The PDK used here is IHP SG13G2 with a modified .lib file: the timing, capacitance and power values were changed, while the .lef, .gds and wire RC files are unchanged. All results below are for the modified .lib, and differ from what the original PDK gives.

## config.mk

```make
export PLATFORM = ihp-sg13g2
export DESIGN_NAME = toll_datapath
export DESIGN_NICKNAME = d
export VERILOG_FILES = /design/src/rtl/toll_datapath_pkg.sv /design/src/rtl/tick_prescaler.sv /design/src/rtl/toll_datapath.sv
export SDC_FILE = /design/constraint.sdc
export NUM_CORES = 1
export LEC_CHECK = 0
export BUFFER_PORTS_ARGS = -buffer_cell sg13g2_buf_2
export CAP_MARGIN = 20
export CORE_UTILIZATION = 55
export DETAILED_ROUTE_END_ITERATION = 8
export GPL_ROUTABILITY_DRIVEN = 0
export LIB_FILES = /design/modified/sg13g2_stdcell_typ_1p20V_25C.lib
export PLACE_DENSITY = 0.77
export SYNTH_ARGS = -nofsm -noshare
export SYNTH_HDL_FRONTEND = slang
export SYNTH_HIERARCHICAL = 1
export SYNTH_SLANG_ARGS = --single-unit
export TNS_END_PERCENT = 100
```

## constraint.sdc

```tcl
create_clock -name clk -period 2.2 [get_ports clk]
set_input_delay 0.44 -clock clk [delete_from_list [all_inputs] [get_ports clk]]
set_output_delay 0.44 -clock clk [all_outputs]
set_load 0.005 [all_outputs]
```

## src/rtl/toll_datapath_pkg.sv

```systemverilog
// Shared definitions for the toll controller/datapath pair: FSM encoding,
// occupancy width and default fee constants.
package toll_datapath_pkg;
   typedef enum logic [1:0] {IDLE, MUL, DONE} toll_state_e;

   localparam int OCC_W       = 2;
   localparam int RATE_DEF    = 20;
   localparam int MIN_FEE_DEF = 10;
endpackage

```

## src/rtl/tick_prescaler.sv

```systemverilog
// Divides clk by TICK_DIV while enabled; tick marks the cycle the count wraps.
module tick_prescaler #(
   parameter int TICK_DIV = 1000
) (
   input  logic clk,
   input  logic reset_n,
   input  logic clr,
   input  logic en,
   output logic tick
);
   localparam int CW = $clog2(TICK_DIV);

   logic [CW-1:0] cnt;

   assign tick = en && !clr && (cnt == CW'(TICK_DIV - 1));

   always_ff @(posedge clk or negedge reset_n) begin
      if (!reset_n)  cnt <= '0;
      else if (clr)  cnt <= '0;
      else if (en)   cnt <= tick ? '0 : cnt + 1'b1;
   end
endmodule

```

## src/rtl/toll_datapath.sv

```systemverilog
// Toll datapath: parking-time counter, serial shift-add fee multiplier,
// saturating occupancy counter and barrier state.
module toll_datapath
   import toll_datapath_pkg::*;
#(
   parameter int TICK_DIV = 1000,
   parameter int TIME_W   = 16,
   parameter int FEE_W    = 16,
   parameter int RATE     = RATE_DEF,
   parameter int MIN_FEE  = MIN_FEE_DEF,
   parameter int CAPACITY = 3
) (
   input  logic              clk,
   input  logic              reset_n,
   input  logic              init,
   input  logic              count,
   input  logic              cal,
   input  logic              up,
   input  logic              down,
   input  logic              en,
   input  logic              dis,
   output logic [OCC_W-1:0]  num_veh,
   output logic              full,
   output logic [TIME_W-1:0] elapsed,
   output logic [FEE_W-1:0]  fee,
   output logic              fee_valid,
   output logic              done,
   output logic              busy,
   output logic              gate_open
);
   localparam int ACC_W = TIME_W + FEE_W;
   localparam int IDX_W = $clog2(TIME_W);

   toll_state_e       state;
   logic [TIME_W-1:0] opnd;
   logic [ACC_W-1:0]  acc, acc_nxt;
   logic [IDX_W-1:0]  idx;
   logic [FEE_W-1:0]  fee_sat;
   logic              tick;
   logic [OCC_W-1:0]  num_nxt;

   tick_prescaler #(.TICK_DIV(TICK_DIV)) u_presc (
      .clk     (clk),
      .reset_n (reset_n),
      .clr     (init),
      .en      (count),
      .tick    (tick)
   );

   always_ff @(posedge clk or negedge reset_n) begin
      if (!reset_n)                       elapsed <= '0;
      else if (init)                      elapsed <= '0;
      else if (tick && !(&elapsed))       elapsed <= elapsed + 1'b1;
   end

   always_comb begin
      acc_nxt = acc;
      if (opnd[idx]) acc_nxt = acc + (ACC_W'(RATE) << idx);
      fee_sat = (|acc_nxt[ACC_W-1:FEE_W]) ? '1 : acc_nxt[FEE_W-1:0];
   end

   // Result is published on the last MUL edge so done/fee land together in DONE.
   always_ff @(posedge clk or negedge reset_n) begin
      if (!reset_n) begin
         state     <= IDLE;
         opnd      <= '0;
         acc       <= '0;
         idx       <= '0;
         fee       <= '0;
         fee_valid <= 1'b0;
         done      <= 1'b0;
         busy      <= 1'b0;
      end else begin
         done <= 1'b0;
         case (state)
            IDLE: if (cal) begin
               opnd      <= elapsed;
               acc       <= ACC_W'(MIN_FEE);
               idx       <= '0;
               fee_valid <= 1'b0;
               busy      <= 1'b1;
               state     <= MUL;
            end
            MUL: begin
               acc <= acc_nxt;
               idx <= idx + 1'b1;
               if (idx == IDX_W'(TIME_W - 1)) begin
                  fee       <= fee_sat;
                  fee_valid <= 1'b1;
                  done      <= 1'b1;
                  state     <= DONE;
               end
            end
            DONE: begin
               busy  <= 1'b0;
               state <= IDLE;
            end
            default: state <= IDLE;
         endcase
      end
   end

   always_comb begin
      num_nxt = num_veh;
      if (up && !down && num_veh != OCC_W'(CAPACITY)) num_nxt = num_veh + 1'b1;
      if (down && !up && num_veh != '0)               num_nxt = num_veh - 1'b1;
   end

   always_ff @(posedge clk or negedge reset_n) begin
      if (!reset_n) begin
         num_veh <= '0;
         full    <= 1'b0;
      end else begin
         num_veh <= num_nxt;
         full    <= (num_nxt == OCC_W'(CAPACITY));
      end
   end

   // A full lot keeps the barrier shut unless a vehicle leaves in the same cycle.
   always_ff @(posedge clk or negedge reset_n) begin
      if (!reset_n)   gate_open <= 1'b0;
      else if (dis)   gate_open <= 1'b0;
      else if (en)    gate_open <= !(full && !down);
   end
endmodule

```

## ihp-sg13g2_excerpts/config.mk

```make
# Some lines of ihp-sg13g2/config.mk
# The design's config.mk overrides what is set with ?=.
export DONT_USE_CELLS += \
sg13g2_lgcp_1 \
sg13g2_sighold \
sg13g2_slgcp_1 \
sg13g2_dfrbp_2
export IO_PLACER_V ?= Metal2
export IO_PLACER_H ?= Metal3
export CORE_MARGIN ?= 17.5
export PLACE_DENSITY ?= 0.65
export MIN_ROUTING_LAYER    ?= Metal2
export MAX_ROUTING_LAYER    ?= Metal5
```

## ihp-sg13g2_excerpts/tech.lef

```lef
# Some lines of ihp-sg13g2/lef/sg13g2_tech.lef
LAYER Metal2
  TYPE ROUTING ;
  DIRECTION VERTICAL ;
  PITCH 0.48 ;
  WIDTH 0.20 ;
END Metal2
LAYER Metal3
  TYPE ROUTING ;
  DIRECTION HORIZONTAL ;
  PITCH 0.42 ;
  WIDTH 0.20 ;
END Metal3
LAYER Metal4
  TYPE ROUTING ;
  DIRECTION VERTICAL ;
  PITCH 0.48 ;
  WIDTH 0.20 ;
END Metal4
LAYER Metal5
  TYPE ROUTING ;
  DIRECTION HORIZONTAL ;
  PITCH 0.42 ;
  WIDTH 0.20 ;
END Metal5
# Some lines of ihp-sg13g2/lef/sg13g2_stdcell.lef
SITE CoreSite
  CLASS CORE ;
  SIZE 0.48 BY 3.78 ;
END CoreSite
```

## ihp-sg13g2_excerpts/setRC.tcl

```tcl
# Some lines of ihp-sg13g2/setRC.tcl
# kohm/um and pF/um, for estimates until the routed wires are extracted.
set_layer_rc -layer Metal2 -resistance 2.53519E-03 -capacitance 1.69121E-04
set_layer_rc -layer Metal3 -resistance 1.54329E-03 -capacitance 1.82832E-04
set_layer_rc -layer Metal4 -resistance 6.31424E-04 -capacitance 1.66454E-04
set_layer_rc -layer Metal5 -resistance 6.84051E-04 -capacitance 8.57431E-05
set_wire_rc -signal -resistance 2.07259E-03 -capacitance 1.73072E-04
set_wire_rc -clock -resistance 2.48603E-03 -capacitance 1.44812E-04
```

## ihp-sg13g2_excerpts/modified/cells.lib

```liberty
/* Modified .lib (not the original IHP SG13G2 values) */
/* Excerpt of the modified library that the flow read. It holds, for a selection of cell families,
   the type with the most instances after synthesis of the first run. Some cells of the worst setup
   path after layout of the first run are included. Some of that path's arcs have their delay table,
   with only the index points near the path's slews and loads. Of an arc's conditions, only those
   that set its delay on the path are kept. Further tables are examples, with their first few index
   points only. Everything else is left out. */
/* /design/modified/sg13g2_stdcell_typ_1p20V_25C.lib (modified) */
library (sg13g2_stdcell_typ_1p20V_25C) {
  delay_model : table_lookup;
  capacitive_load_unit (1,pf);
  leakage_power_unit : "1pW";
  time_unit : "1ns";
  voltage_unit : "1V";
  nom_voltage : 1.2;
  power_lut_template (POWER_7x7ds1) {
    variable_1 : input_transition_time;
    variable_2 : total_output_net_capacitance;
  }
  lu_table_template (TIMING_DELAY_7x7ds1) {
    variable_1 : input_net_transition;
    variable_2 : total_output_net_capacitance;
  }
  power_lut_template (passive_POWER_7x1ds1) {
    variable_1 : input_transition_time;
  }
  cell (sg13g2_a21oi_1) {
    area : 9.072;
    cell_leakage_power : 154.544;
    pin (Y) {
      direction : "output";
      function : "!((A1*A2)+B1)";
      timing () {
        related_pin : "A2";
        timing_sense : negative_unate;
        timing_type : combinational;
        cell_fall (TIMING_DELAY_7x7ds1) {
          index_1 ("0.0186, 0.0966");
          index_2 ("0.001, 0.0234");
          values ( \
            "0.0301712, 0.0953877", \
            "0.0500424, 0.121152" \
          );
        }
      }
    }
    pin (A1) {
      direction : "input";
      capacitance : 0.00265225;
    }
    pin (A2) {
      direction : "input";
      capacitance : 0.00268355;
    }
    pin (B1) {
      direction : "input";
      capacitance : 0.0025329;
    }
  }
  cell (sg13g2_and2_1) {
    area : 9.072;
    cell_leakage_power : 121.097;
    pin (X) {
      direction : "output";
      function : "(A*B)";
    }
    pin (A) {
      direction : "input";
      capacitance : 0.00277139;
    }
    pin (B) {
      direction : "input";
      capacitance : 0.00276437;
    }
  }
  cell (sg13g2_and4_2) {
    area : 16.3296;
    pin (X) {
      direction : "output";
      function : "(A*B*C*D)";
      timing () {
        related_pin : "B";
        timing_sense : positive_unate;
        timing_type : combinational;
        cell_rise (TIMING_DELAY_7x7ds1) {
          index_1 ("0.0186, 0.0966, 0.174");
          index_2 ("0.001, 0.0468");
          values ( \
            "0.177667, 0.29111", \
            "0.212923, 0.326293", \
            "0.242885, 0.357538" \
          );
        }
      }
    }
    pin (A) {
      direction : "input";
      capacitance : 0.0025873;
    }
    pin (B) {
      direction : "input";
      capacitance : 0.00271691;
    }
    pin (C) {
      direction : "input";
      capacitance : 0.00271453;
    }
    pin (D) {
      direction : "input";
      capacitance : 0.00272184;
    }
  }
  cell (sg13g2_buf_1) {
    area : 7.2576;
    cell_leakage_power : 73.9124;
    pin (X) {
      direction : "output";
      function : "A";
      timing () {
        related_pin : "A";
        timing_sense : positive_unate;
        timing_type : combinational;
        cell_rise (TIMING_DELAY_7x7ds1) {
          index_1 ("0.0186, 0.0966");
          index_2 ("0.0234, 0.039");
          values ( \
            "0.10609, 0.14618", \
            "0.13729, 0.177445" \
          );
        }
      }
    }
    pin (A) {
      direction : "input";
      capacitance : 0.00187861;
    }
  }
  cell (sg13g2_dfrbpq_1) {
    area : 48.9888;
    cell_leakage_power : 439.044;
    pin (Q) {
      direction : "output";
      function : "IQ";
      timing () {
        related_pin : "CLK";
        timing_sense : non_unate;
        timing_type : rising_edge;
        cell_rise (TIMING_DELAY_7x7ds1) {
          index_1 ("0.0186, 0.0966");
          index_2 ("0.0234, 0.039");
          values ( \
            "0.170598, 0.203951", \
            "0.199971, 0.233413" \
          );
        }
      }
    }
    pin (CLK) {
      direction : "input";
      capacitance : 0.00329592;
      internal_power () {
        rise_power (passive_POWER_7x1ds1) {
          index_1 ("0.0186, 0.0966, 0.174");
          values ( \
            "0.0109363, 0.0105539, 0.01058" \
          );
        }
      }
    }
    pin (D) {
      direction : "input";
      capacitance : 0.00168935;
    }
    pin (RESET_B) {
      direction : "input";
      capacitance : 0.00605313;
    }
    ff (IQ,IQN) {
      clear : "RESET_B'";
      clocked_on : "CLK";
      next_state : "D";
    }
  }
  cell (sg13g2_inv_1) {
    area : 5.4432;
    cell_leakage_power : 51.0326;
    pin (Y) {
      direction : "output";
      function : "!(A)";
      timing () {
        related_pin : "A";
        timing_sense : negative_unate;
        timing_type : combinational;
        cell_rise (TIMING_DELAY_7x7ds1) {
          index_1 ("0.0186, 0.0966");
          index_2 ("0.001, 0.0234");
          values ( \
            "0.0213873, 0.0882928", \
            "0.0414267, 0.132474" \
          );
        }
      }
    }
    pin (A) {
      direction : "input";
      capacitance : 0.00338359;
    }
  }
  cell (sg13g2_mux2_1) {
    area : 18.144;
    cell_leakage_power : 172.437;
    pin (X) {
      direction : "output";
      function : "(!S*A0)+(S*A1)";
      timing () {
        related_pin : "S";
        timing_sense : positive_unate;
        timing_type : combinational;
        when : "(!A0 * A1)";
        cell_rise (TIMING_DELAY_7x7ds1) {
          index_1 ("0.0966, 0.174, 0.3294");
          index_2 ("0.001, 0.0234");
          values ( \
            "0.117951, 0.190615", \
            "0.142184, 0.215999", \
            "0.178167, 0.254503" \
          );
        }
      }
    }
    pin (A0) {
      direction : "input";
      capacitance : 0.00286397;
    }
    pin (A1) {
      direction : "input";
      capacitance : 0.00297115;
    }
    pin (S) {
      direction : "input";
      capacitance : 0.00520182;
    }
  }
  cell (sg13g2_nand2_1) {
    area : 7.2576;
    cell_leakage_power : 69.0588;
    pin (Y) {
      direction : "output";
      function : "!(A*B)";
    }
    pin (A) {
      direction : "input";
      capacitance : 0.00271277;
    }
    pin (B) {
      direction : "input";
      capacitance : 0.00279943;
    }
  }
  cell (sg13g2_nand4_1) {
    area : 10.8864;
    pin (Y) {
      direction : "output";
      function : "!(A*B*C*D)";
      timing () {
        related_pin : "D";
        timing_sense : negative_unate;
        timing_type : combinational;
        cell_fall (TIMING_DELAY_7x7ds1) {
          index_1 ("0.0966, 0.174");
          index_2 ("0.001, 0.0234, 0.039");
          values ( \
            "0.0815955, 0.217489, 0.309671", \
            "0.094875, 0.235077, 0.327663" \
          );
        }
      }
    }
    pin (A) {
      direction : "input";
      capacitance : 0.00269877;
    }
    pin (B) {
      direction : "input";
      capacitance : 0.00282972;
    }
    pin (C) {
      direction : "input";
      capacitance : 0.00284733;
    }
    pin (D) {
      direction : "input";
      capacitance : 0.00281938;
    }
  }
  cell (sg13g2_nor2_1) {
    area : 7.2576;
    cell_leakage_power : 57.2172;
    pin (Y) {
      direction : "output";
      function : "!(A+B)";
      internal_power () {
        related_pin : "B";
        rise_power (POWER_7x7ds1) {
          index_1 ("0.0186, 0.0966, 0.174");
          index_2 ("0.001, 0.0234, 0.039");
          values ( \
            "0.0015888, 0.00188597, 0.00188775", \
            "0.00152947, 0.00170581, 0.00173107", \
            "0.00163907, 0.00169008, 0.00170362" \
          );
        }
      }
    }
    pin (A) {
      direction : "input";
      capacitance : 0.00304068;
    }
    pin (B) {
      direction : "input";
      capacitance : 0.00291906;
    }
  }
  cell (sg13g2_nor2b_1) {
    area : 9.072;
    pin (Y) {
      direction : "output";
      function : "!(A+!B_N)";
      timing () {
        related_pin : "B_N";
        timing_sense : positive_unate;
        timing_type : combinational;
        cell_rise (TIMING_DELAY_7x7ds1) {
          index_1 ("0.0966, 0.174, 0.3294");
          index_2 ("0.001, 0.0234");
          values ( \
            "0.0832889, 0.187218", \
            "0.100321, 0.204394", \
            "0.124551, 0.229252" \
          );
        }
      }
    }
    pin (A) {
      direction : "input";
      capacitance : 0.00292348;
    }
    pin (B_N) {
      direction : "input";
      capacitance : 0.00226593;
    }
  }
  cell (sg13g2_o21ai_1) {
    area : 9.072;
    cell_leakage_power : 160.833;
    pin (Y) {
      direction : "output";
      function : "!((A1+A2)*B1)";
      timing () {
        related_pin : "A1";
        timing_sense : negative_unate;
        timing_type : combinational;
        cell_rise (TIMING_DELAY_7x7ds1) {
          index_1 ("0.0186, 0.0966");
          index_2 ("0.001, 0.0234");
          values ( \
            "0.0688467, 0.230336", \
            "0.0982087, 0.263713" \
          );
        }
      }
      internal_power () {
        related_pin : "B1";
        rise_power (POWER_7x7ds1) {
          index_1 ("0.0186, 0.0966, 0.174");
          index_2 ("0.001, 0.0234, 0.039");
          values ( \
            "0.00155353, 0.00202463, 0.00201764", \
            "0.00141284, 0.00180812, 0.00184387", \
            "0.00154886, 0.00167542, 0.0018005" \
          );
        }
      }
    }
    pin (A1) {
      direction : "input";
      capacitance : 0.00296696;
    }
    pin (A2) {
      direction : "input";
      capacitance : 0.00293973;
    }
    pin (B1) {
      direction : "input";
      capacitance : 0.00282447;
    }
  }
  cell (sg13g2_or2_1) {
    area : 9.072;
    cell_leakage_power : 89.6181;
    pin (X) {
      direction : "output";
      function : "(A+B)";
      timing () {
        related_pin : "A";
        timing_sense : positive_unate;
        timing_type : combinational;
        cell_rise (TIMING_DELAY_7x7ds1) {
          index_1 ("0.0186, 0.0966");
          index_2 ("0.001, 0.0234");
          values ( \
            "0.037202, 0.0807451", \
            "0.0617301, 0.105618" \
          );
        }
      }
    }
    pin (A) {
      direction : "input";
      capacitance : 0.00303656;
    }
    pin (B) {
      direction : "input";
      capacitance : 0.00282546;
    }
  }
  cell (sg13g2_xnor2_1) {
    area : 14.5152;
    cell_leakage_power : 225.93;
    pin (Y) {
      direction : "output";
      function : "!(A^B)";
      timing () {
        related_pin : "A";
        timing_sense : non_unate;
        timing_type : combinational;
        cell_rise (TIMING_DELAY_7x7ds1) {
          index_1 ("0.0186, 0.0966, 0.174");
          index_2 ("0.001, 0.0234, 0.039");
          values ( \
            "0.055484, 0.190143, 0.281874", \
            "0.0835766, 0.222955, 0.315057", \
            "0.101028, 0.251294, 0.344192" \
          );
        }
      }
    }
    pin (A) {
      direction : "input";
      capacitance : 0.00556557;
    }
    pin (B) {
      direction : "input";
      capacitance : 0.00503743;
    }
  }
}
```

(results with the modified .lib)
== Yosys cells after proc, flatten, opt, wreduce, memory -nomap -nowiden ==
Cells that the tools add are included.
Storage, ports and cells
  flip-flop bits (word level): 103
  output and inout bits: 39
Operators by class
  add/subtract/negate cells: 6
  magnitude comparators: 1
  equal/unequal tests: 8
  shifts and indexed selects: 1
  multiplexer cells: 27
  reductions and logical operators: 28
Operator list (number)
  $mux W32: 2
  $pmux W32 S2: 1
  $mux W16: 3
  $add A32 B32 Y32: 1
  $shl A5 B4 Y32 const A: 1
  $mux W10: 3
  $add A16 B1 Y16 const B: 1
  $reduce_and A16 Y1: 1
  $reduce_or A16 Y1: 1
  $reduce_bool A2 Y1: 6
  $add A10 B1 Y10 const B: 1
  $eq A10 B10 Y1 const B: 1
  $reduce_and A2 Y1: 5
  $logic_and A1 B1 Y1: 8
  $mux W1: 8
  $mux W2: 4
  $pmux W4 S2: 1
  $ne A2 B2 Y1 const B: 3
  $logic_not A1 Y1: 5
  $lt A4 B5 Y1 const B: 1
  $add A4 B1 Y4 const B: 1
  $bmux W1 S4: 1
  $eq A2 B2 Y1 const B: 2
  $eq A4 B4 Y1 const B: 1
  other kinds (8): 9

== Depth between registers and ports, before layout ==
Gate-level depths: netlist of the first run.
  word-level depth: 6
  gate-level depth with buffers: 18

== Modules after synthesis ==
The synthesis of the first run kept the hierarchy.
Modules (own cells, without submodules)
  toll_datapath: times used 1, cells each 797, area each 11675.1 um^2
  tick_prescaler: times used 1, cells each 56, area each 977.9 um^2

== Worst setup path after synthesis of the first run ==
No wires, ideal clock.
  path type: register to register
  from: register idx[1]
  to: register acc[30]
  library setup time: 0.090 ns
  arrival time: 1.745 ns
  data required time: 2.110 ns
  setup slack: 0.365 ns
  cell stages (with the launch flop): 15
  buffers on the path: 4
  clock period less this slack: 1.835 ns
  cell sequence: dfrbpq_1 -> buf_8 -> buf_16 -> buf_16 -> mux4_1 -> mux2_2 -> mux2_2 -> and4_2 -> and2_1 -> and4_1 -> buf_8 -> and4_1 -> nand2_2 -> a21o_1 -> a21o_1
Between the ends
  longest elaborated chain between the ends: 4
  elaborated cells between the ends (all ways): 6
  classes of those cells: 1 x add/sub; 1 x shift; 4 x mux
RTL lines
  start, declared: RTL line toll_datapath.sv:37  | logic [IDX_W-1:0] idx;
  start signal, assigned: RTL line toll_datapath.sv:86  | idx <= idx + 1'b1;
  $shl A5 B4 Y32 or $bmux W1 S4 (tied branches): RTL line toll_datapath.sv:58  | if (opnd[idx]) acc_nxt = acc + (ACC_W'(RATE) << idx);
  $add A32 B32 Y32 or $mux W1 (tied branches): RTL line toll_datapath.sv:58
  $mux W32 *: RTL line toll_datapath.sv:58
  $pmux W32 S2 *: RTL line toll_datapath.sv:75  | case (state)
  end signal, assigned: RTL line toll_datapath.sv:78  | acc <= ACC_W'(MIN_FEE);
  end signal, assigned: RTL line toll_datapath.sv:85  | acc <= acc_nxt;
  end, declared: RTL line toll_datapath.sv:36  | logic [ACC_W-1:0] acc, acc_nxt;
Every way passes the cells marked *; elsewhere a longest branch is shown, timed or not. The select of a mux whose other input is x is not followed.
A chain may end at the register's enable or synchronous reset.

== Worst setup path in the final report of the first run ==
  from: register idx[2]
  to: register fee[8]
Between the ends
  longest elaborated chain between the ends: 5
  elaborated cells between the ends (all ways): 9
  classes of those cells: 1 x add/sub; 1 x eq/ne; 1 x shift; 4 x mux; 2 x reduce/logical
RTL lines
  $shl A5 B4 Y32 or $bmux W1 S4 (tied branches): RTL line toll_datapath.sv:58
  $add A32 B32 Y32 or $mux W1 (tied branches): RTL line toll_datapath.sv:58
  $mux W32: RTL line toll_datapath.sv:58
  $reduce_or A16 Y1: RTL line toll_datapath.sv:59  | fee_sat = (|acc_nxt[ACC_W-1:FEE_W]) ? '1 : acc_nxt[FEE_W-1:0];
  $mux W16: RTL line toll_datapath.sv:59
  end signal, assigned: RTL line toll_datapath.sv:88  | fee <= fee_sat;
  end, declared: RTL line toll_datapath.sv:25  | output logic [FEE_W-1:0] fee,
Parallel ways exist; a longest one is shown, timed or not. The select of a mux whose other input is x is not followed.

== Cells and area after synthesis of the first run, for the excerpt's cell types ==
Cells by type
  dfrbpq_1: number 102, total area 4996.9 um^2
  nor2_1: number 92, total area 667.7 um^2
  o21ai_1: number 87, total area 789.3 um^2
  nand2_1: number 70, total area 508.0 um^2
  buf_1: number 51, total area 370.1 um^2
  a21oi_1: number 48, total area 435.5 um^2
  inv_1: number 37, total area 201.4 um^2
  xnor2_1: number 30, total area 435.5 um^2
  mux2_1: number 25, total area 453.6 um^2
  and2_1: number 23, total area 208.7 um^2
  nor2b_1: number 16, total area 145.2 um^2
  nand4_1: number 14, total area 152.4 um^2
  or2_1: number 11, total area 99.8 um^2
  and4_2: number 1, total area 16.3 um^2
  other types (26): number 246, total area 3172.8 um^2
  all cells: number 853, total area 12653.1 um^2

== Slew, load and delay along the final worst setup path of the first run ==
Extracted parasitics: loads include the wires, and delays are computed at the effective capacitance, not at the whole load.
Launch
  path type: register to register
  clock arrival at the launching flip-flop: 0.2492 ns
Arcs
  dfrbpq_1: arc CLK->Q, edges rise->rise, input wire delay 0.0000 ns, input transition 0.0283 ns, fanout 6, load capacitance 0.0273 pF, arc delay 0.1825 ns
  buf_1: arc A->X, edges rise->rise, input wire delay 0.0001 ns, input transition 0.0898 ns, fanout 8, load capacitance 0.0359 pF, arc delay 0.1664 ns
  nor2b_1: arc B_N->Y, edges rise->rise, input wire delay 0.0002 ns, input transition 0.1396 ns, fanout 3, load capacitance 0.0166 pF, arc delay 0.1652 ns
  nand4_1: arc D->Y, edges rise->fall, input wire delay 0.0001 ns, input transition 0.1262 ns, fanout 2, load capacitance 0.0144 pF, arc delay 0.1688 ns
  a21oi_1: arc A2->Y, edges fall->rise, input wire delay 0.0003 ns, input transition 0.1454 ns, fanout 2, load capacitance 0.0075 pF, arc delay 0.0934 ns
  a221oi_1: arc B1->Y, edges rise->fall, input wire delay 0.0001 ns, input transition 0.0659 ns, fanout 4, load capacitance 0.0163 pF, arc delay 0.0925 ns
  and3_1: arc A->X, edges fall->fall, input wire delay 0.0002 ns, input transition 0.1004 ns, fanout 1, load capacitance 0.0042 pF, arc delay 0.1191 ns
  a221oi_1: arc B2->Y, edges fall->rise, input wire delay 0.0000 ns, input transition 0.0300 ns, fanout 3, load capacitance 0.0227 pF, arc delay 0.2101 ns
  mux2_1: arc S->X, edges rise->rise, input wire delay 0.0008 ns, input transition 0.2326 ns, fanout 1, load capacitance 0.0047 pF, arc delay 0.1681 ns
  a221oi_1: arc C1->Y, edges rise->fall, input wire delay 0.0000 ns, input transition 0.0406 ns, fanout 2, load capacitance 0.0129 pF, arc delay 0.0433 ns
  a221oi_1: arc C1->Y, edges fall->rise, input wire delay 0.0001 ns, input transition 0.0805 ns, fanout 1, load capacitance 0.0041 pF, arc delay 0.0738 ns
  and4_2: arc B->X, edges rise->rise, input wire delay 0.0000 ns, input transition 0.0825 ns, fanout 5, load capacitance 0.0408 pF, arc delay 0.3039 ns
  buf_2: arc A->X, edges rise->rise, input wire delay 0.0019 ns, input transition 0.1357 ns, fanout 6, load capacitance 0.0353 pF, arc delay 0.1466 ns
  a21oi_1: arc A2->Y, edges rise->fall, input wire delay 0.0004 ns, input transition 0.0761 ns, fanout 1, load capacitance 0.0024 pF, arc delay 0.0490 ns
End of the path
  arrival time: 2.2364 ns
  data required time: 2.3592 ns
  setup slack: 0.1228 ns

(results with the modified .lib)
==> impl_metrics.csv, run 1 <==
group,metric,value,unit
status,outcome,"finished, violations left",
status,failed_checks,"max-fanout violations",
detailed_routing,drcViolationCount,0,
placed_design,placement.io_buffers,47,
synth,yosys.area.top_type_share,39.5,%
pwr,vdd_ir_drop_max,0.0119,V
sta,grt_setup_unrepaired,"false",
detailed_routing,first_iter_violations,483,
detailed_routing,wl_per_cell,24.0,um
global_route,grt_pass1_wl,38300,um
global_route,grt_overflow,0,
setup_path,crit_slowest_cell,"and4_2",
synth,yosys_warnings,4,
sta,tightest_slew,313,ps
clock_network,holdBufCountCts,0,
global_route,grt_util_all_layers,9.29,%
min_path,hold_start,"fee[1]",
setup_path,start_kind,"flip-flop",
synth,syn-num-nets,862,
detailed_routing,antenna_left,0,
clock_network,clk_latency,260,ps
clock_network,root_buffer,"buf_8",
global_route,grt_pass1_vias,6207,
synth,yosysTopAreaCell,"dfrbpq_1",
finish,multiInputGateArea,6550,um^2
setup_path,worstSetupStartpoint,"idx[2]",
synth,synth_seq_area_share,39.5,%
sta,drv_fanout,1,
sta,clock_skew,13.1,ps
sta,fin_setup_tns,0,ps
setup_path,ff2ff_setup_slack,120,ps
setup_path,cpLargestDelayFamily,"simple AND/OR/NAND/NOR gates",
sta,finalHoldViolCount,0,
synth,yosys_register_bits,102,
sta,drv_slew,0,
finish,ff_latch_area,5000,um^2
finish,antennaDiodeCount,0,
floorplan,dieArea,34800,um^2
pwr,p_leak,0.744,uW
clock_network,cts_made_buffers,17,
sta,slew-limit-headroom,87.5,%
synth,synthFlopType,"dfrbpq_1",
setup_path,cp_cell_sequence,"buf_1 -> nor2b_1 -> nand4_1 -> a21oi_1 -> a221oi_1 -> and3_1 -> a221oi_1 -> mux2_1 -> a221oi_1 -> a221oi_1 -> and4_2 -> buf_2 -> a21oi_1",
finish,synthToLayoutAreaGrowth,9.03,%
setup_path,cp_max_fo,8,
sta,min_period,2080,ps
floorplan,core_area,22300,um^2
sta,finalCritPeriodShare,94.4,%
sta,layout_setup_ws,123,ps
setup_path,critical-path-max-stage-delay,300,ps
detailed_routing,vias,6289,
sta,fmax,0.481,GHz
finish,fillCellCount,1213,
min_path,hp-class,"flip-flop to flip-flop",
clock_network,max-clock-path-buffers,2,
detailed_routing,viasPerCell,6.57,
floorplan,start_util,56.8,%
floorplan,core.rowCount,39,
flow_run,drv_cap,0,
setup_path,required,2360,ps
clock_network,cts_tree,"built",
finish,drive_gt1_share,10.0,%
setup_path,cp.arrival,2240,ps
floorplan,die_h,187,um
clock_network,cts-htree-levels,4,
global_route,antenna_found_initial,0,
global_route,grt_max_degree,17,
floorplan,die_w,187,um
placed_design,dp_hpwl,18100,um
pwr,powerDensity,470,nW/um^2
synth,synth_area,12700,um^2
detailed_routing,firstDrtPassIters,5,
detailed_routing,wirelength,23000,um
finish,final_nets,958,
synth,avgSynthCellArea,14.8,um^2
synth,syn_inst,853,
synth,netlist_top_cells_area,"dfrbpq_1 (39%), o21ai_1 (6.2%), nor2_1 (5.3%), nand2_1 (4.0%), mux2_1 (3.6%)",
floorplan,io_pins,48,
clock_network,cts.sinks,102,
setup_path,end_kind,"flip-flop",
sta,setup_viol,0,
setup_path,cp_common_cell,"a221oi_1",
clock_network,clk_pin_slew,30,ps
setup_path,timing.rr.start,"idx[2]",
placed_design,dp_slack,84.2,ps
setup_path,worstSetupPathType,"flip-flop to flip-flop",
setup_path,crit_buf_inv,2,
floorplan,taps,0,
synth,ys_types,40,
-- sequential cells by signal, summed over array words and instances (netlist names) --
register,count
acc,31
elapsed,16
fee,16
opnd,16
u_presc/cnt,10
idx,4
num_veh,2
state,2
busy,1
done,1
fee_valid,1
full,1
gate_open,1
-- power by group --
part | switching (uW) | internal, uW
sequential | 191 | 2850
clock | 562 | 1080
combinational | 1170 | 629
total | 1930 | 4550
-- synthesized netlist by cell type, types with 14 or more instances --
cell type  count
dfrbpq_1     102
nor2_1        92
o21ai_1       87
nand2_1       70
buf_1         51
a21oi_1       48
inv_1         37
nand3_1       35
a21o_1        33
nor3_1        30
xnor2_1       30
mux2_1        25
and2_1        23
a221oi_1      17
nor2b_1       16
a22oi_1       15
nand4_1       14
-- cells by family (layout without fill, tap and decap cells) --
family / count (synthesis) / after routing / share of synthesized area [%]
xor gates and xnor gates: 42 / 42 / 4.82
AOI/OAI and AO/OA: 210 / 210 / 17.4
and+or+nand+nor: 351 / 351 / 24.8
DFF: 102 / 102 / 39.5
muxes: 30 / 30 / 4.80
buffers and inverters: 118 / 222 / 8.76
-- cells in the final DEF, fill, tap and decap left out, types with 4 or more instances in the layout --
cell type  netlist  routed
nor2b_1         16      16
a22oi_1         15      15
o21ai_1         87      87
nor2_1          92      92
mux2_1          25      25
nor4_2           4       4
a21oi_2          9       9
nand2_1         70      70
or2_1           11      11
buf_2           12      54
xor2_1          12      12
a21o_1          33      33
and2_1          23      23
dfrbpq_1       102     102
nand4_1         14      14
buf_16           3      16
inv_1           37      47
xnor2_1         30      30
nand3_1         35      35
nor4_1           9       9
nand3b_1        10      10
nand2b_1        12      12
buf_1           51     103
nor3_1          30      30
or3_1            5       5
a21oi_1         48      48
a221oi_1        17      17
and4_1           9       8
-- worst reg2reg max path, stage delays in order, from the launching register on --
cell      delay [ps]
dfrbpq_1         180
buf_1            170
nor2b_1          170
nand4_1          170
a21oi_1           90
a221oi_1          90
and3_1           120
a221oi_1         210
mux2_1           170
a221oi_1          40
a221oi_1          70
and4_2           300
buf_2            150
a21oi_1           50
-- final cells by class --
cell class	count	share of cell area (%)
multi-input combinational	633	47.5
sequential	102	36.2
timing repair buffer	157	8.97
clock buffer	17	5.43
inverter	38	1.51
clock inverter	10	0.395
-- final timing paths --
kind,cells past startpoint,to
worst max-delay path,13,fee[8]
worst min-delay path,2,fee[1]
worst max register to register,13,fee[8]
worst min register to register,2,fee[1]
max in group asynchronous,4,u_presc/cnt[4]
min in group asynchronous,1,opnd[5]
-- per-stage QoR --
step                util (%)  hold WS (ps)  power (uW)  cell area, um^2  cells
finish                  61.9           224        6480            13800    957
CTS                     61.7           225        6480            13700    951
global route            61.9           235        6830            13800    957
detailed placement      58.1           217        4830            12900    924
floorplan                  -           211        4400            12700    853
global placement        58.1           214        4790            12900    924
-- per-layer routing --
metal,global-route usage [%],wire length (um),vias up,part of all wire (%)
Metal5,0,10,-,0.043
Metal4,0.0901,1080,5,4.7
Metal3,14.5,10000,199,44
Metal2,23.5,11900,2851,52
Metal1,-,-,3234,-
-- repair_timing --
item / CTS / global route
endpoints found under the setup margin: 0 / 13
setup buffers: 0 / 6
gates resized for setup: 0 / 2
Power figures use the tool's default switching activity.
==> run 2: changes to the inputs <==
Settings changed: SYNTH_HIERARCHICAL 1 to not set.
(results with the modified .lib)
==> run 2 against run 1 <==
Wire length increased by 0.50%. Clock skew is 5.9 ps lower. Global-route usage decreased by 0.27 points. Largest cell class unchanged. Combinational power is 17% higher. Critical path depth is 1 higher. The run still ends with max-fanout violations unresolved. Core utilization down 0.23 points. Sequential cell count stayed put.
==> impl_metrics.csv, run 2 <==
group,metric,value,unit
status,outcome,"finished, violations left",
status,failed_checks,"max-fanout violations",
synth,synth_compound_area_share,16.7,%
clock_network,holdBufCountCts,0,
setup_path,start_kind,"flip-flop",
synth,synth_comb_area_leader,"simple AND/OR/NAND/NOR gates",
detailed_routing,wl_per_cell,24.4,um
floorplan,start_util,56.6,%
detailed_routing,antenna_left,0,
sta,fmax,0.489,GHz
min_path,hp-class,"flip-flop to flip-flop",
synth,synth_common_cells,"dfrbpq_1 (102), nor2_1 (95), o21ai_1 (81)",
finish,antennaDiodeCount,0,
sta,min_period,2040,ps
synth,synth_xor_area_share,5.31,%
pwr,p_leak,0.765,uW
sta,grt_setup_unrepaired,"false",
setup_path,end_kind,"flip-flop",
finish,layout_common_cells,"dfrbpq_1 (101), nor2_1 (95), buf_1 (93)",
placed_design,dp_hpwl,18200,um
synth,syn_inst,853,
detailed_routing,wirelength,23100,um
synth,synth_seq_area_share,39.7,%
finish,largest_reg_flops,31,
synth,syn-num-nets,862,
synth,ys_types,41,
clock_network,cts_made_buffers,17,
synth,synthMuxAreaShare,5.15,%
sta,drv_slew,0,
floorplan,die_w,186,um
detailed_routing,first_iter_violations,488,
synth,avgSynthCellArea,14.8,um^2
placed_design,dp_slack,33.6,ps
detailed_routing,dr_wl_metal3,10300,um
sta,tightest_slew,321,ps
global_route,grt_max_degree,17,
synth,netlist_top_cells_area,"dfrbpq_1 (40%), o21ai_1 (5.8%), nor2_1 (5.5%), xnor2_1 (3.9%), nand2_1 (3.7%)",
synth,yosys.area.top_type_share,39.7,%
global_route,grt_pass1_wl,37100,um
finish,final_common_cell,"dfrbpq_1",
sta,slew-limit-headroom,87.2,%
finish,largest_register,"acc",
global_route,grt_util_all_layers,9.02,%
clock_network,cts-htree-levels,4,
detailed_routing,route.metal4.wl,1130,um
synth,yosys_warnings,1,
clock_network,max-clock-path-buffers,2,
setup_path,cp.arrival,2200,ps
floorplan,taps,0,
sta,drv_fanout,1,
synth,synth-simple-area-share,24.0,%
sta,clock_skew,7.14,ps
finish,drive_gt1_share,10.7,%
synth,yosys_register_bits,102,
floorplan,core_area,22200,um^2
finish,final_nets,947,
floorplan,core.rowCount,39,
detailed_routing,firstDrtPassIters,5,
synth,synth_area,12600,um^2
detailed_routing,maxUsedRoutingLayer,"Metal5",
detailed_routing,wl_metal2,11700,um
pwr,powerDensity,513,nW/um^2
floorplan,die_h,186,um
sta,setup_viol,0,
setup_path,required,2360,ps
synth,yosysTopAreaCell,"dfrbpq_1",
floorplan,dieArea,34700,um^2
clock_network,cts_tree,"built",
global_route,grt_pass1_vias,5989,
sta,layout_setup_ws,156,ps
detailed_routing,drcViolationCount,0,
setup_path,worstSetupPathType,"flip-flop to flip-flop",
clock_network,root_buffer,"buf_8",
detailed_routing,viasPerCell,6.61,
sta,finalHoldViolCount,0,
floorplan,io_pins,48,
synth,synthFlopType,"dfrbpq_1",
setup_path,cp_max_fo,8,
synth,synthMostInstantiatedCell,"dfrbpq_1",
sta,whs,229,ps
detailed_routing,vias,6250,
global_route,antenna_found_initial,0,
finish,fillCellCount,1152,
global_route,grt_overflow,0,
sta,fin_setup_tns,0,ps
pwr,vdd_ir_drop_max,0.00672,V
placed_design,placement.io_buffers,47,
clock_network,clk_latency,250,ps
clock_network,cts.sinks,102,
clock_network,clk_pin_slew,30,ps
pwr,power,7020,uW
finish,synthToLayoutAreaGrowth,8.87,%
flow_run,drv_cap,0,
sta,finalCritPeriodShare,92.9,%
[run 2: cell types whose count changed in the layout (fill, tap and decap cells not counted), sizes merged, moves of 5 or more]
cell,change
buf,-5
o21ai,-6
a21o,-13
nand2,-7
a22oi,+10
nor4,+10
and4,-8
inv,+8
and3,+6
and2,-6
[run 2: area by class of cell]
cell class	instances	area, um^2	share of cell area [%]
multi-input combinational	619	6440	47.0
sequential	102	5000	36.5
timing repair buffer	152	1210	8.83
clock buffer	17	749	5.47
inverter	46	252	1.84
clock inverter	10	54.4	0.397
[run 2: worst max-delay path, cell delays in order (launching register included)]
cell and delay, ps:
dfrbpq_1 180, buf_1 100, nor2b_2 160, a22oi_1 160, o21ai_1 180, a221oi_1 90
a221oi_1 110, buf_2 110, buf_1 120, nand3b_1 70, nand4_1 100, xnor2_1 180
buf_2 140, nor4_1 180, a21oi_2 60
[run 2: through the flow]
stage | instance area, um^2 | util, % | instances
after global routing | 13700 | 61.7 | 946
after detailed placement | 12800 | 57.6 | 906
after CTS | 13600 | 61.2 | 933
final | 13700 | 61.7 | 946
after floorplan | 12600 | - | 853
after global placement | 12800 | 57.6 | 906
[run 2: timing repair]
item,in CTS,in global routing
gates resized for setup,0,2
endpoints found under the hold margin,0,0
setup endpoints to repair,0,16
setup buffers,0,13
[run 2: cells by family after synthesis]
kind of cell / after synthesis
buffers and inverters: 132
XOR/XNOR: 46
AO/OA/AOI/OAI: 202
flip-flops: 102
multiplexers: 30
AND/OR/NAND/NOR: 341
[run 2: worst paths after layout]
kind | start | to | slack [ps] | depth (start not counted)
min in group asynchronous | reset_n | num_veh[1] | 410 | 1
setup reg to reg | idx[2] | fee[1] | 160 | 14
max in group asynchronous | reset_n | elapsed[4] | 1150 | 4
hold reg to reg | acc[1] | acc[1] | 230 | 1
hold / removal | acc[1] | acc[1] | 230 | 1
setup / recovery | idx[2] | fee[1] | 160 | 14
[run 2: routing by layer]
metal | GRT usage [%] | vias to the layer above
Metal4 | 0.194 | 2
Metal5 | 0 | -
Metal3 | 14.2 | 205
Metal2 | 22.6 | 2828
Metal1 | - | 3215
[run 2: where the power goes]
part	total, uW	internal (uW)	switching (uW)
Combinational	2110	772	1340
Clock	1640	1070	567
Sequential	3270	3020	254
==> run 3: changes to the inputs <==
Settings changed: REMOVE_ABC_BUFFERS set to 1, SLEW_MARGIN set to 25.
(results with the modified .lib)
==> run 3 against run 2 <==
The flow still finishes with violations (max-fanout violations). Clock-buffer cell count is the same. Sequential share of layout area is 0.12 points higher. Via count fell by 0.90%. Hold slack got worse by 4.2 ps. Non-clock buffer count fell by 5. Global-route usage decreased by 0.097 points. Total power shrank 0.12%. Die area unchanged. Final area decreased by 0.33%. Final cell count decreased by 0.53%. Sequential cell count unchanged. Fmax increased by 2.0%. Critical path type unchanged. Largest cell class unchanged.
==> impl_metrics.csv, run 3 (synthesis gave the netlist of run 2 again) <==
group,metric,value,unit
detailed_routing,drcViolationCount,0,
pwr,p_leak,0.764,uW
floorplan,die_w,186,um
placed_design,dp.cells,912,
finish,fin_cells,941,
floorplan,io_pins,48,
sta,drv_fanout,1,
finish,synthToLayoutAreaGrowth,8.51,%
sta,finalCritPeriodShare,91.1,%
setup_path,cp_cell_sequence,"buf_1 -> buf_1 -> nor2_2 -> nor4_1 -> a221oi_1 -> or3_2 -> a221oi_1 -> buf_2 -> buf_1 -> nand3b_1 -> nand4_1 -> xnor2_1 -> buf_2 -> nor4_1 -> a21oi_1",
detailed_routing,dr_wl_metal3,9990,um
clock_network,root_buffer,"buf_8",
global_route,grt_overflow,0,
detailed_routing,firstDrtPassIters,5,
setup_path,start_kind,"flip-flop",
global_route,antenna_found_initial,0,
setup_path,crit_buf_inv,5,
sta,drv_slew,0,
pwr,powerDensity,514,nW/um^2
sta,clock_skew,4.99,ps
finish,largest_register,"acc",
finish,ff_latch_area,5000,um^2
finish,largest_reg_flops,31,
global_route,grt_pass1_wl,36700,um
setup_path,end_kind,"flip-flop",
floorplan,core.rowCount,39,
global_route,grt_pass1_vias,6002,
setup_path,worstSetupPathType,"flip-flop to flip-flop",
detailed_routing,route.metal4.wl,973,um
global_route,grt_max_degree,17,
detailed_routing,wl_metal2,11500,um
setup_path,critical-path-max-stage-delay,210,ps
min_path,hp-class,"flip-flop to flip-flop",
placed_design,dpl_cell_area,12800,um^2
pwr,power,7020,uW
finish,drive_gt1_share,10.2,%
pwr,vdd_ir_drop_max,0.0128,V
clock_network,clk_latency,250,ps
sta,tightest_slew,478,ps
global_route,top_usage_layer,"Metal2",
sta,grt_setup_unrepaired,"false",
sta,fmax,0.499,GHz
finish,utilization,61.5,%
status,failed_checks,"max-fanout violations",
sta,finalHoldViolCount,0,
status,outcome,"finished, violations left",
floorplan,start_util,56.6,%
finish,fillCellCount,1170,
detailed_routing,wl_per_cell,23.9,um
setup_path,cp.arrival,2150,ps
finish,antennaDiodeCount,0,
clock_network,max-clock-path-buffers,2,
finish,final_common_cell,"dfrbpq_1",
detailed_routing,viasPerCell,6.58,
sta,setup_viol,0,
sta,min_period,2000,ps
flow_run,drv_cap,0,
finish,fin_area,13700,um^2
global_route,metal4_usage,0,%
setup_path,cp_common_cell,"buf_1",
sta,layout_setup_ws,196,ps
setup_path,cpLargestDelayFamily,"buffers and inverters",
detailed_routing,vias,6194,
placed_design,placement.io_buffers,47,
floorplan,die_h,186,um
sta,slew-limit-headroom,80.9,%
finish,layout_common_cells,"dfrbpq_1 (101), nor2_1 (95), buf_1 (93)",
placed_design,dp_slack,61.7,ps
clock_network,cts_made_buffers,17,
detailed_routing,antenna_left,0,
setup_path,required,2350,ps
setup_path,crit_slowest_cell,"dfrbpq_2",
global_route,grt_util_metal2,22.0,%
placed_design,dp_hpwl,17700,um
clock_network,cts_tree,"built",
clock_network,clk_pin_slew,30,ps
detailed_routing,first_iter_violations,403,
global_route,use_metal3,14.4,%
clock_network,cts.sinks,102,
finish,final_nets,942,
floorplan,dieArea,34700,um^2
finish,multiInputGateArea,6440,um^2
floorplan,taps,0,
clock_network,cts-htree-levels,4,
setup_path,cp_max_fo,8,
clock_network,holdBufCountCts,0,
detailed_routing,wirelength,22500,um
global_route,grt_util_all_layers,8.92,%
floorplan,core_area,22200,um^2
==> run 3: changes by cell type in the layout (fill, tap and decap cells not counted) <==
cell,previous run,this run
buf_2,59,54
==> run 3: final cells by class <==
class | instances | share of cell area, %
Sequential cell | 102 | 36.6
Multi-Input combinational cell | 619 | 47.1
Timing Repair Buffer | 147 | 8.53
Clock inverter | 10 | 0.399
Inverter | 46 | 1.85
Clock buffer | 17 | 5.49
==> run 3: layer usage <==
metal,part of all wire (%),vias up
Metal2,51,2814
Metal1,-,3198
Metal3,44,180
Metal5,0.031,-
Metal4,4.3,2
==> run 3: worst paths after layout <==
check / startpoint / endpoint / slack [ps] / cells after the start
worst max-delay path: idx[1] / fee[10] / 200 / 15
worst min-delay path: busy / busy / 220 / 2
worst max register to register: idx[1] / fee[10] / 200 / 15
worst min register to register: busy / busy / 220 / 2
max in group asynchronous: reset_n / acc[9] / 1200 / 4
min in group asynchronous: reset_n / acc[22] / 540 / 2
==> run 3: metrics by stage <==
stage	hold slack (ps)	setup TNS, ps
3_5_place_dp	219	0
6_report	225	0
2_1_floorplan	211	-1570
4_1_cts	228	0
3_3_place_gp	219	0
5_1_grt	244	0
==> run 3: what timing repair did <==
item,4_1_cts,5_1_grt
resized for setup,0,1
endpoints found under the hold margin,0,0
setup buffers,0,2
endpoints found under the setup margin,0,12
==> run 3: power by group <==
group          total (uW)  switching (uW)  internal [uW]
clock                1620             548           1070
sequential           3280             259           3020
combinational        2120            1350            770
==> run 3: worst register-to-register path, stage by stage (launching register included) <==
cell and delay, ps:
dfrbpq_2 210, buf_1 150, buf_1 120, nor2_2 50, nor4_1 120, a221oi_1 50, or3_2 140, a221oi_1 90
buf_2 110, buf_1 110, nand3b_1 60, nand4_1 100, xnor2_1 210, buf_2 160, nor4_1 160, a21oi_1 70
